**src/rtl/cache_mem_arbiter_pkg.sv**
```systemverilog
// Shared definitions for the I/D-cache main-memory arbiter: state encodings,
// block alignment mask and the fill address helper.
package cache_mem_arbiter_pkg;

    typedef enum logic [1:0] {
        ST_IDLE    = 2'd0,
        ST_D_FILL  = 2'd1,
        ST_I_FILL  = 2'd2,
        ST_D_WRITE = 2'd3
    } arb_state_t;

    localparam logic [15:0] BLOCK_MASK      = 16'hFFF0;
    localparam int          DEF_MEM_LATENCY = 4;

    // Word k of the 16-byte block containing addr; never leaves the block.
    function automatic logic [15:0] fill_addr(input logic [15:0] addr, input logic [2:0] k);
        return (addr & BLOCK_MASK) + {12'd0, k, 1'b0};
    endfunction

endpackage

```
**src/rtl/cache_mem_arbiter_fill_counter.sv**
```systemverilog
// Issue and return word counters for one block fill; cleared whenever the
// arbiter is not filling so every fill starts from word 0.
module cache_fill_counter #(
    parameter int BLOCK_WORDS = 8
) (
    input  logic       clk,
    input  logic       rst_n,
    input  logic       clear,
    input  logic       issue_en,
    input  logic       ret_en,
    output logic [2:0] issue_cnt,
    output logic [2:0] ret_cnt,
    output logic       issue_active,
    output logic       last_return
);

    localparam logic [2:0] LAST_WORD = 3'(BLOCK_WORDS - 1);

    logic issue_done;

    assign issue_active = issue_en && !issue_done;
    assign last_return  = ret_en && (ret_cnt == LAST_WORD);

    always_ff @(posedge clk) begin
        if (!rst_n || clear) begin
            issue_cnt  <= 3'd0;
            ret_cnt    <= 3'd0;
            issue_done <= 1'b0;
        end else begin
            if (issue_active) begin
                if (issue_cnt == LAST_WORD) begin
                    issue_done <= 1'b1;
                end else begin
                    issue_cnt <= issue_cnt + 3'd1;
                end
            end
            if (ret_en) begin
                ret_cnt <= ret_cnt + 3'd1;
            end
        end
    end

endmodule

```
**src/rtl/cache_mem_arbiter.sv**
```systemverilog
// Arbitrates the single pipelined memory port between I-cache and D-cache:
// 8-word block fills for either cache and single-word D-cache write-through stores.
module cache_mem_arbiter
    import cache_mem_arbiter_pkg::*;
#(
    parameter int MEM_LATENCY = DEF_MEM_LATENCY,
    parameter int BLOCK_WORDS = 8,
    parameter int PRIORITY_RR = 0
) (
    input  logic        clk,
    input  logic        rst_n,
    input  logic        i_req,
    input  logic [15:0] i_addr,
    output logic        i_grant,
    output logic        i_data_valid,
    output logic        i_done,
    input  logic        d_req,
    input  logic        d_wr,
    input  logic [15:0] d_addr,
    input  logic [15:0] d_wdata,
    output logic        d_grant,
    output logic        d_data_valid,
    output logic        d_done,
    output logic [2:0]  fill_word,
    output logic [15:0] fill_data,
    output logic        mem_en,
    output logic        mem_wr,
    output logic [15:0] mem_addr,
    output logic [15:0] mem_wdata,
    input  logic [15:0] mem_rdata,
    input  logic        mem_data_valid,
    output logic        busy
);

    arb_state_t  state, next_state;
    logic        pick_d;
    logic        served_d;
    logic [7:0]  drain;
    logic [15:0] addr_q;
    logic [15:0] wdata_q;

    logic        in_fill, in_write, ret_en;
    logic [2:0]  issue_cnt, ret_cnt;
    logic        issue_active, last_return;

    assign in_fill  = (state == ST_D_FILL) || (state == ST_I_FILL);
    assign in_write = (state == ST_D_WRITE);
    // Returns still in flight from before a reset are swallowed for MEM_LATENCY cycles.
    assign ret_en   = in_fill && mem_data_valid && (drain == 8'd0);

    cache_fill_counter #(.BLOCK_WORDS(BLOCK_WORDS)) u_fill_counter (
        .clk          (clk),
        .rst_n        (rst_n),
        .clear        (!in_fill),
        .issue_en     (in_fill),
        .ret_en       (ret_en),
        .issue_cnt    (issue_cnt),
        .ret_cnt      (ret_cnt),
        .issue_active (issue_active),
        .last_return  (last_return)
    );

    always_comb begin
        next_state = state;
        pick_d     = 1'b0;
        case (state)
            ST_IDLE: begin
                pick_d = d_req && (!i_req || (PRIORITY_RR == 0) || !served_d);
                if (pick_d) begin
                    next_state = d_wr ? ST_D_WRITE : ST_D_FILL;
                end else if (i_req) begin
                    next_state = ST_I_FILL;
                end
            end
            ST_D_FILL, ST_I_FILL: begin
                if (last_return) next_state = ST_IDLE;
            end
            default: next_state = ST_IDLE;
        endcase
    end

    always_ff @(posedge clk) begin
        if (!rst_n) begin
            state    <= ST_IDLE;
            served_d <= 1'b0;
            drain    <= 8'(MEM_LATENCY);
        end else begin
            state <= next_state;
            if (state == ST_IDLE && next_state != ST_IDLE) begin
                served_d <= (next_state != ST_I_FILL);
            end
            if (drain != 8'd0) begin
                drain <= drain - 8'd1;
            end
        end
    end

    // Address and store data are captured on grant; later request changes are ignored.
    always_ff @(posedge clk) begin
        if (state == ST_IDLE) begin
            addr_q  <= pick_d ? d_addr : i_addr;
            wdata_q <= d_wdata;
        end
    end

    assign busy         = (state != ST_IDLE);
    assign i_grant      = (state == ST_I_FILL);
    assign d_grant      = (state == ST_D_FILL) || in_write;
    assign i_data_valid = ret_en && (state == ST_I_FILL);
    assign d_data_valid = ret_en && (state == ST_D_FILL);
    assign i_done       = last_return && (state == ST_I_FILL);
    assign d_done       = (last_return && (state == ST_D_FILL)) || in_write;
    assign fill_word    = ret_en ? ret_cnt : 3'd0;
    assign fill_data    = ret_en ? mem_rdata : 16'd0;

    assign mem_en    = issue_active || in_write;
    assign mem_wr    = in_write;
    assign mem_addr  = in_write     ? addr_q :
                       issue_active ? fill_addr(addr_q, issue_cnt) : 16'd0;
    assign mem_wdata = in_write ? wdata_q : 16'd0;

endmodule

```
**config.mk**
```make
export PLATFORM = asap7
export DESIGN_NAME = cache_mem_arbiter
export DESIGN_NICKNAME = d
export VERILOG_FILES = /design/src/rtl/cache_mem_arbiter_pkg.sv /design/src/rtl/cache_mem_arbiter_fill_counter.sv /design/src/rtl/cache_mem_arbiter.sv
export SDC_FILE = /design/constraint.sdc
export NUM_CORES = 1
export LEC_CHECK = 0
export BUFFER_PORTS_ARGS = -buffer_cell BUFx4_ASAP7_75t_R
export CORE_MARGIN = 1.2
export CORE_UTILIZATION = 52
export CORNER = TC
export DETAILED_ROUTE_END_ITERATION = 12
export PLACE_DENSITY = 0.84
export SLEW_MARGIN = 10
export SYNTH_ARGS = -nofsm -noshare
export SYNTH_HDL_FRONTEND = slang
export SYNTH_SLANG_ARGS = --single-unit
```
**constraint.sdc**
```tcl
# times in ps, capacitances in fF
create_clock -name clk -period 630 [get_ports clk]
set_clock_uncertainty 5 [all_clocks]
set_input_delay 157.5 -clock clk [delete_from_list [all_inputs] [get_ports clk]]
set_output_delay 157.5 -clock clk [all_outputs]
set_load 10 [all_outputs]
```
==> results of run 1 <==
-- cell usage after synthesis --
cell type  count  area [µm²]
AND3x1         7       0.612
OR4x1          1       0.102
AND2x2        32        2.80
AND5x2         2       0.583
AOI211x1       1       0.175
XNOR2x2        1       0.160
NOR2x1        50        4.37
DFFHQNx1      49        14.3
AO32x1         2       0.233
BUFx6f         2       0.292
INVx1         30        1.31
OR2x2          1      0.0875
BUFx2         13       0.948
OAI22x1        3       0.437
AOI21x1       22        2.57
OR3x1          2       0.175
XOR2x2         2       0.321
NAND2x1       18        1.57
OAI21x1        2       0.233
AND4x2         1       0.117
OA211x2       18        2.10
NOR3x1         1       0.160
BUFx4f         1       0.117
AO21x1        17        1.49
OA21x2         8       0.816
XNOR2x1        1       0.175
-- per-stage QoR --
step,setup slack (ps),cells
after floorplan,163,287
after global placement,105,461
after detailed placement,104,461
after CTS,103,469
after global routing,93.2,469
final,104,469
-- flip-flops by register name (all words and copies together) (netlist names) --
signal / count
addr_q: 16
drain: 8
state: 2
u_fill_counter.issue_cnt: 3
u_fill_counter.issue_done: 1
u_fill_counter.ret_cnt: 3
wdata_q: 16
-- logic make-up (layout without fill, tap and decap cells) --
family                 Yosys count  count (layout)
AND/OR/NAND/NOR                115             115
AO/OA/AOI/OAI                   73              73
flip-flops                      49              49
buffers and inverters           46             168
XOR/XNOR                         4               4
-- cells in the final DEF, fill, tap and decap left out --
cell,n
AND2x2,32
AND3x1,7
AND4x2,1
AND5x2,2
AO21x1,17
AO32x1,2
AOI211x1,1
AOI21x1,22
BUFx10,1
BUFx2,5
BUFx3,1
BUFx4,129
DFFHQNx1,49
INVx1,30
INVx5,2
NAND2x1,18
NOR2x1,50
NOR3x1,1
OA211x2,18
OA21x2,8
OAI21x1,2
OAI22x1,3
OR2x2,1
OR3x1,2
OR4x1,1
XNOR2x1,1
XNOR2x2,1
XOR2x2,2
-- layout make-up --
cell class,instances,area share [%]
Clock buffer,6,1.12
Timing Repair Buffer,130,26.2
Inverter,30,2.59
Tap cell,60,3.45
Multi-Input combinational cell,192,38.1
Clock inverter,2,0.403
Sequential cell,49,28.2
-- routing by layer --
metal  vias up  GRT usage, %  part of all wire, %
M1        1173             -                    -
M2        1416          17.3                   34
M3         185          16.0                   44
M4          92          3.42                   11
M5           0          4.81                   10
M6           0             0                    0
M7           -             0                    0
-- power breakdown --
| part | total, µW | internal [µW] | switching (µW) |
|---|---|---|---|
| Combinational | 145 | 61.2 | 83.8 |
| Clock | 48.8 | 16.9 | 31.9 |
| Sequential | 148 | 127 | 21.1 |
-- critical path, cell delays in order --
cell and delay [ps]:
BUFx4 19, AND2x2 21, AND5x2 79, AO21x1 29, AND2x2 20, BUFx4 34
-- how the worst max path moves through the flow --
stage          endpoint  slack, ps             startpoint  cells past startpoint
6_report         d_done        104         mem_data_valid                      6
5_1_grt          d_done         93  drain[2]$_SDFFE_PN1P_                      5
4_1_cts          d_done        103         mem_data_valid                      6
3_5_place_dp     d_done        104         mem_data_valid                      6
3_3_place_gp     d_done        105         mem_data_valid                      6
2_1_floorplan    i_done        163         mem_data_valid                      3
==> results.ini, run 1 <==
[clock_network]
cts_num_sinks=49
path_clk_slew_ps=47
clock_path_buffers=2
cts_root_buf=BUFx2
post_cts_resized=0
cts_made_buffers=5
h-tree-depth=2
insertion_delay_ps=59
cts_tree=built
cts_setup_buffers=0
cts_hold_buf=0

[min_path]
hold_depth=1
hold_path_class=flip-flop to flip-flop
min-delay-start=addr_q[4]$_DFFE_PP_
hold-path-endpoint=addr_q[4]$_DFFE_PP_

[job]
cap_violations=0

[routing]
drt_first_iter_violations=82
m4_length_um=90
m3_length_um=353
dr.pass1.iters=3
drc=0
via_count=2866
antenna_left=0
via_per_inst=6.11
wl_m2_um=276
wl_per_cell_um=1.71
wirelength_um=804

[timing]
rsz0062_at_grt=false
fmax_mhz=1900
worst_pin_slew_ps=178
whs_ps=47.7
slew_headroom_pct=44.5
finalCriticalPeriod_ps=526
setup_viol=0
min_period_over_period_pct=83.4
slew_viol_final=0
setup_tns_ps=0
hold_viol=0

[placed_design]
gp_congestion=0.517
placed_area_um2=49.9
dp_hpwl_um=650
io_buffers=129

[global_routing]
grt_pass1_wl_um=1250
grt_overflow=0
grt_max_degree=51
grt.total_usage_pct=8.43
grt_pass1_vias=2685

[cells_and_area]
final_core_util_pct=75.7
syn_to_final_growth_pct=39.8
n_fill_cell=368
regArea_um2=14.3
design_area_um2=50.7
antenna_cells=0
drive_above_1_share_pct=49.6
fin_nets=478
multi_input_area_um2=19.3

[floorplanning]
design.core.area_um2=66.9
io_pins=130
num_rows=30
die_x_um=10.7
dieArea_um2=116
fp.dieH_um=10.7
initial_utilization_pct=54.2

[synth]
netlist_area_um2=36.2
ys_seq_area_share_pct=39.4
synth_simple_gate_area_share_pct=29.2
synth-adder-area-share_pct=0
synth_seq_cells=49
synth_xor_area_share_pct=1.81
synth_cell_types=26
syn_inst=287
yosysWarnings=1
syn-num-nets=357
avgSynthCellArea_um2=0.126
synth_compound_area_share_pct=22.2
synth_comb_area_leader=simple AND/OR/NAND/NOR gates

[run_status]
outcome=finished, final reports clean

[worst_setup_path]
worstPathArrival_ps=363
worstSetupEndpointType=output pin
r2r_cells=4
cp-start-kind=input port
rr_startpoint=drain[2]$_SDFFE_PN1P_
reg2reg_slack_ps=339
critical_path_class=input port to output pin
r2r_end=u_fill_counter.ret_cnt[2]$_SDFFE_PP0P_
worstPathRequired_ps=468
critPathMaxFanout=28

[power]
vdd_drop_max_uv=1680
p_total_uw=342
p_per_area_nw_per_um2=6750
leakage_uw=0.0497

(Power assumes the default switching activity.)
==> inputs of run 2 (changes only) <==
CORE_UTILIZATION = 44   (was 52)
PLACE_DENSITY = 0.75   (was 0.84)
clock period = 420 ps   (was 630 ps; I/O delays follow)
==> run 2 against run 1 <==
  * Routed wire length is 5.3% higher
  * Global-route usage decreased by 0.77 points
  * Sequential share of layout area decreased by 1.4 points
  * Die area up 14%
  * Worst setup slack worse by 98 ps
  * Power rose by 57%
  * Register-to-register slack worse by 210 ps
  * Non-clock buffer count is 17 higher
  * Clock-buffer cell count is 2 higher
  * Clock power grew 59%
  * Critical path type is now flip-flop to output pin
==> results.ini, run 2 (same netlist as run 1, synthesis figures left out) <==
[worst_setup_path]
critical_path_class=flip-flop to output pin
crit_chain=AND5x2 > AND5x2 > BUFx3 > AND3x1 > BUFx6f
crit_slowest_cell=DFFHQNx1
critPathMaxFanout=5  ; -82%
cp_common_cell=AND5x2
cpLargestDelayFamily=simple AND/OR/NAND/NOR gates
cp-start-kind=flip-flop
slowest_delay_ps=73  ; -6 ps
worstPathArrival_ps=303  ; -60 ps
critical_path_buf_inv_count=2  ; unchanged
reg2reg_slack_ps=131  ; -209 ps
worstPathRequired_ps=310  ; -158 ps
worstSetupEndpointType=output pin

[clock_network]
path_clk_slew_ps=43  ; -4 ps
cts_root_buf=BUFx2
clock_path_buffers=2  ; unchanged
h-tree-depth=2  ; unchanged
cts_made_buffers=5  ; unchanged
cts_hold_buf=0  ; unchanged
insertion_delay_ps=57  ; -2 ps
cts_tree=built
cts_num_sinks=49  ; unchanged

[global_routing]
grt.total_usage_pct=7.66  ; -0.77 points
grt_pass1_wl_um=1330  ; +7.0%
grt_pass1_vias=2786  ; +3.8%
grt_overflow=0  ; unchanged
grt_max_degree=36  ; -29%

[timing]
setup_viol=0  ; unchanged
worst_pin_slew_ps=102  ; -75.8 ps
setup_tns_ps=0  ; unchanged
rsz0062_at_grt=true
slew_viol_final=0  ; unchanged
slew_headroom_pct=68.1  ; +24 points
hold_viol=0  ; unchanged
min_period_over_period_pct=98.4
fmax_mhz=2420
finalCriticalPeriod_ps=413

[routing]
antenna_left=0  ; unchanged
wirelength_um=847  ; +5.3%
drc=0  ; unchanged
dr.pass1.iters=4  ; +1
wl_per_cell_um=1.72  ; +0.22%
drt_first_iter_violations=68  ; -17%
via_per_inst=5.94  ; -2.7%
via_count=2930  ; +2.2%

[cells_and_area]
drive_above_1_share_pct=51.5  ; +1.9 points
antenna_cells=0  ; unchanged
fin_nets=496  ; +3.8%
final_cell_mix=BUFx4 (106), NOR2x1 (50), DFFHQNx1 (49)
syn_to_final_growth_pct=46.9
reg_top3=addr_q x16, wdata_q x16, drain x8
n_fill_cell=443  ; +20%
design_area_um2=53.3  ; +5.1%
final_common_cell=BUFx4
final_cells=493  ; +5.1%

[placed_design]
dp_hpwl_um=665  ; +2.3%
io_buffers=129  ; unchanged
gp_congestion=0.547  ; +5.7%
placed_cells=472  ; +2.4%
placed_area_um2=50.6  ; +1.3%

[floorplanning]
initial_utilization_pct=45.1  ; -9.1 points
io_pins=130  ; unchanged
num_rows=33  ; +10%
fp.dieH_um=11.5  ; +6.8%
dieArea_um2=132  ; +14%
design.core.area_um2=80.4  ; +20%
die_x_um=11.5  ; +6.8%

[run_status]
outcome=finished, final reports clean

[power]
p_per_area_nw_per_um2=10100  ; +49%
vdd_drop_max_uv=3170  ; +88%
leakage_uw=0.0550  ; +11%

[job]
cap_violations=0  ; unchanged

[min_path]
hold_path_class=flip-flop to flip-flop

## run 2: changes by cell type in the layout (fill, tap and decap cells not counted), sizes merged
cell / before / now
BUF: 136 / 155
INV: 32 / 30
AND5: 2 / 3
## run 2: per-stage QoR
stage / hold slack, ps / power [µW] / setup slack [ps] / utilization (%)
after floorplan: 47.7 / 396 / 58.5 / -
after global placement: 49.2 / 448 / 15.1 / 62.9
after detailed placement: 49.8 / 450 / 12.8 / 62.9
after CTS: 48.2 / 531 / 0.462 / 64.9
after global routing: 48.9 / 553 / -4.47 / 66.3
final: 47.4 / 536 / 6.82 / 66.3
## run 2: worst paths after layout
check,start,end,cells after the start
worst min register to register,addr_q[5]$_DFFE_PP_,addr_q[5]$_DFFE_PP_,1
worst max register to register,state[0]$_SDFFE_PN0P_,addr_q[0]$_DFFE_PP_,5
worst max-delay path,drain[2]$_SDFFE_PN1P_,d_data_valid,5
worst min-delay path,addr_q[5]$_DFFE_PP_,addr_q[5]$_DFFE_PP_,1
## run 2: repair_timing
| item | CTS | global route |
|---|---|---|
| setup endpoints to repair | 23 | 19 |
| hold endpoints to repair | 0 | 0 |
| gates resized for setup | 0 | 33 |
| cloned | 0 | 2 |
| setup buffers | 8 | 3 |
| pin swaps | 3 | 1 |
## run 2: routing by layer
metal / up-vias / wire length (µm) / track usage (%)
M1: 1213 / - / -
M2: 1463 / 331 / 16.3
M3: 163 / 387 / 14.3
M4: 91 / 53 / 2.45
M5: 0 / 74 / 4.54
M6: 0 / 0 / 0
M7: - / 0 / 0
## run 2: worst register-to-register path, stage delays in order (launching register included)
cell      delay (ps)
DFFHQNx1          63
BUFx3             26
AND2x2            50
BUFx3             56
OA211x2           61
AOI21x1           13
## run 2: power by group
part           internal, µW  switching, µW  total, µW
Combinational           105            132        237
Sequential              191           30.7        221
Clock                  34.4           43.2       77.6
## run 2: area by class of cell
cell class	instances	area [µm²]	share of cell area [%]
clock buffer	8	0.846	1.59
inverter	30	1.31	2.46
tap	66	1.92	3.61
multi-input combinational	193	19.4	36.4
timing repair buffer	147	15.5	29.1
sequential	49	14.3	26.8
==> inputs of run 3 (changes only) <==
CORE_UTILIZATION = 52   (was 44)
PLACE_DENSITY = 0.84   (was 0.75)
clock period = 480 ps   (was 420 ps; I/O delays follow)
==> run 3 against run 2 <==
  * Die area fell by 12%
  * Global-route usage rose by 1.1 points
  * Worst setup slack gained 10 ps
  * Register-to-register slack better by 67 ps
  * Clock power decreased by 29%
  * Sequential power decreased by 12%
  * Critical path depth is the same
  * Sequential cell count unchanged
  * Sequential share of layout area increased by 1.3 points
  * Critical path type unchanged
  * Critical endpoint is now i_done
==> results.ini, run 3 (same netlist as run 1, synthesis figures left out) <==
[run_status]
outcome=finished, final reports clean

[routing]
drc=0  ; unchanged
antenna_left=0  ; unchanged
wl_per_cell_um=1.76  ; +2.4%
m3_length_um=379  ; -2.1%
dr.pass1.iters=4  ; unchanged
wirelength_um=832  ; -1.8%
wl_m2_um=292  ; -12%
via_per_inst=6.00  ; +0.88%
via_count=2836  ; -3.2%
m4_length_um=80  ; +51%
drt_first_iter_violations=50  ; -26%

[timing]
hold_viol=0  ; unchanged
rsz0062_at_grt=false
finalCriticalPeriod_ps=463
slew_headroom_pct=55.7  ; -12 points
min_period_over_period_pct=96.4
setup_viol=0  ; unchanged
setup_tns_ps=0  ; unchanged
fmax_mhz=2160
worst_pin_slew_ps=142  ; +39.8 ps
slew_viol_final=0  ; unchanged

[power]
power_frac_comb_pct=43.5  ; -0.7 points
seqPwrFrac_pct=44.1  ; +2.8 points
power_frac_clock_pct=12.4  ; -2.1 points
vdd_drop_max_uv=2550  ; -20%
netSwitchingFraction_pct=40.4  ; +2.0 points
leakage_uw=0.0501  ; -8.9%
p_per_area_nw_per_um2=8690  ; -14%
switchingPower_uw=179  ; -13%
p_int_uw=263  ; -20%

[clock_network]
path_clk_slew_ps=47  ; +4 ps
insertion_delay_ps=57  ; about the same
cts_hold_buf=0  ; unchanged
post_cts_resized=0  ; unchanged
cts_num_sinks=49  ; unchanged
cts_root_buf=BUFx2
h-tree-depth=2  ; unchanged
cts_made_buffers=5  ; unchanged
clock_path_buffers=2  ; unchanged
cts_tree=built
cts_setup_buffers=0  ; -8

[worst_setup_path]
worstPathArrival_ps=338  ; +35 ps
crit_path_start=drain[2]$_SDFFE_PN1P_
crit_chain=AND5x2 > AND5x2 > BUFx3 > AND3x1 > BUFx4
critical_path_buf_inv_count=2  ; unchanged
worstPathRequired_ps=355  ; +45 ps
r2r_end=u_fill_counter.ret_cnt[2]$_SDFFE_PP0P_
critical_path_class=flip-flop to output pin
r2r_cells=5  ; unchanged
reg2reg_slack_ps=198  ; +67 ps
slowest_delay_ps=76  ; +3 ps
cp_common_cell=AND5x2
crit_end=i_done
crit_slowest_cell=DFFHQNx1
rr_startpoint=drain[2]$_SDFFE_PN1P_
path_depth=5  ; unchanged
worstSetupEndpointType=output pin
cpLargestDelayFamily=simple AND/OR/NAND/NOR gates
critPathMaxFanout=17  ; +12
cp-start-kind=flip-flop

[cells_and_area]
syn_to_final_growth_pct=40.3
reg_top3=addr_q x16, wdata_q x16, drain x8
drive_above_1_share_pct=50.1  ; -1.4 points
fin_nets=482  ; -2.8%
final_common_cell=BUFx4
final_cell_mix=BUFx4 (129), NOR2x1 (50), DFFHQNx1 (49)
antenna_cells=0  ; unchanged
design_area_um2=50.9  ; -4.5%

[floorplanning]
fp.dieH_um=10.7  ; -6.3%
die_x_um=10.7  ; -6.3%
io_pins=130  ; unchanged
dieArea_um2=116  ; -12%
num_rows=30  ; -9.1%
initial_utilization_pct=54.2  ; +9.1 points
design.core.area_um2=66.9  ; -17%

[placed_design]
io_buffers=129  ; unchanged
dp_hpwl_um=677  ; +1.8%
gp_congestion=0.517  ; -5.4%
placed_area_um2=50.2  ; -0.63%

[job]
cap_violations=0  ; unchanged

[min_path]
hold_path_class=flip-flop to flip-flop

[global_routing]
busiest_layer=M2
grt_pass1_wl_um=1290  ; -3.1%
grtUsagem3_pct=17.4  ; +3.1 points
grt.total_usage_pct=8.79  ; +1.1 points
grt_max_degree=51  ; +42%
grt_pass1_vias=2818  ; +1.1%
grtUsagem2_pct=18.0  ; +1.7 points
grt_overflow=0  ; unchanged
use_m4_pct=3.03  ; +0.58 points

-- run 3: changes by cell type in the layout (fill, tap and decap cells not counted) --
cell / before / now
BUFx4: 106 / 129
BUFx4f: 15 / 0
BUFx6f: 11 / 0
BUFx3: 15 / 5
BUFx10: 2 / 0
AND5x1: 1 / 0
INVx3: 0 / 1
INVx5: 0 / 1
-- run 3: per-layer routing --
| layer | part of all wire [%] | up-vias |
|---|---|---|
| M7 | 0 | - |
| M6 | 0 | 0 |
| M5 | 9.6 | 0 |
| M4 | 9.6 | 88 |
| M3 | 46 | 181 |
| M2 | 35 | 1385 |
| M1 | - | 1182 |
-- run 3: worst min-delay path by stage --
| stage | from | to | slack [ps] | cells past startpoint |
|---|---|---|---|---|
| 4_1_cts | addr_q[14]$_DFFE_PP_ | addr_q[14]$_DFFE_PP_ | 48 | 1 |
| 5_1_grt | addr_q[0]$_DFFE_PP_ | addr_q[0]$_DFFE_PP_ | 50 | 1 |
| 2_1_floorplan | drain[7]$_SDFFE_PN0P_ | drain[7]$_SDFFE_PN0P_ | 48 | 1 |
| 6_report | addr_q[7]$_DFFE_PP_ | addr_q[7]$_DFFE_PP_ | 48 | 1 |
| 3_3_place_gp | addr_q[6]$_DFFE_PP_ | addr_q[6]$_DFFE_PP_ | 49 | 1 |
| 3_5_place_dp | addr_q[14]$_DFFE_PP_ | addr_q[14]$_DFFE_PP_ | 50 | 1 |
-- run 3: layout make-up --
type                       count  area (µm²)
sequential                    49        14.3
tap                           60        1.75
clock buffer                   6       0.437
timing repair buffer         134        13.6
clock inverter                 2       0.175
inverter                      30        1.31
multi-input combinational    192        19.3
fill                         380        16.1
-- run 3: stage by stage --
stage / util, % / hold WS, ps / setup WS [ps] / instances / power [µW]
6_report: 76.0 / 47.6 / 17.1 / 473 / 442
5_1_grt: 76.0 / 49.7 / 3.33 / 473 / 456
4_1_cts: 76.0 / 47.9 / 16.1 / 473 / 444
3_5_place_dp: 75.1 / 49.9 / 47.1 / 465 / 394
3_3_place_gp: 75.1 / 49.3 / 50.8 / 465 / 391
2_1_floorplan: - / 47.7 / 88.5 / 287 / 346
-- run 3: power by group through the flow --
stage               clock (µW)  combinational, µW  sequential, µW
floorplan                    0                149             198
global placement             0                191             200
detailed placement           0                193             201
CTS                       55.4                193             195
global route              58.9                200             197
finish                    55.0                192             195
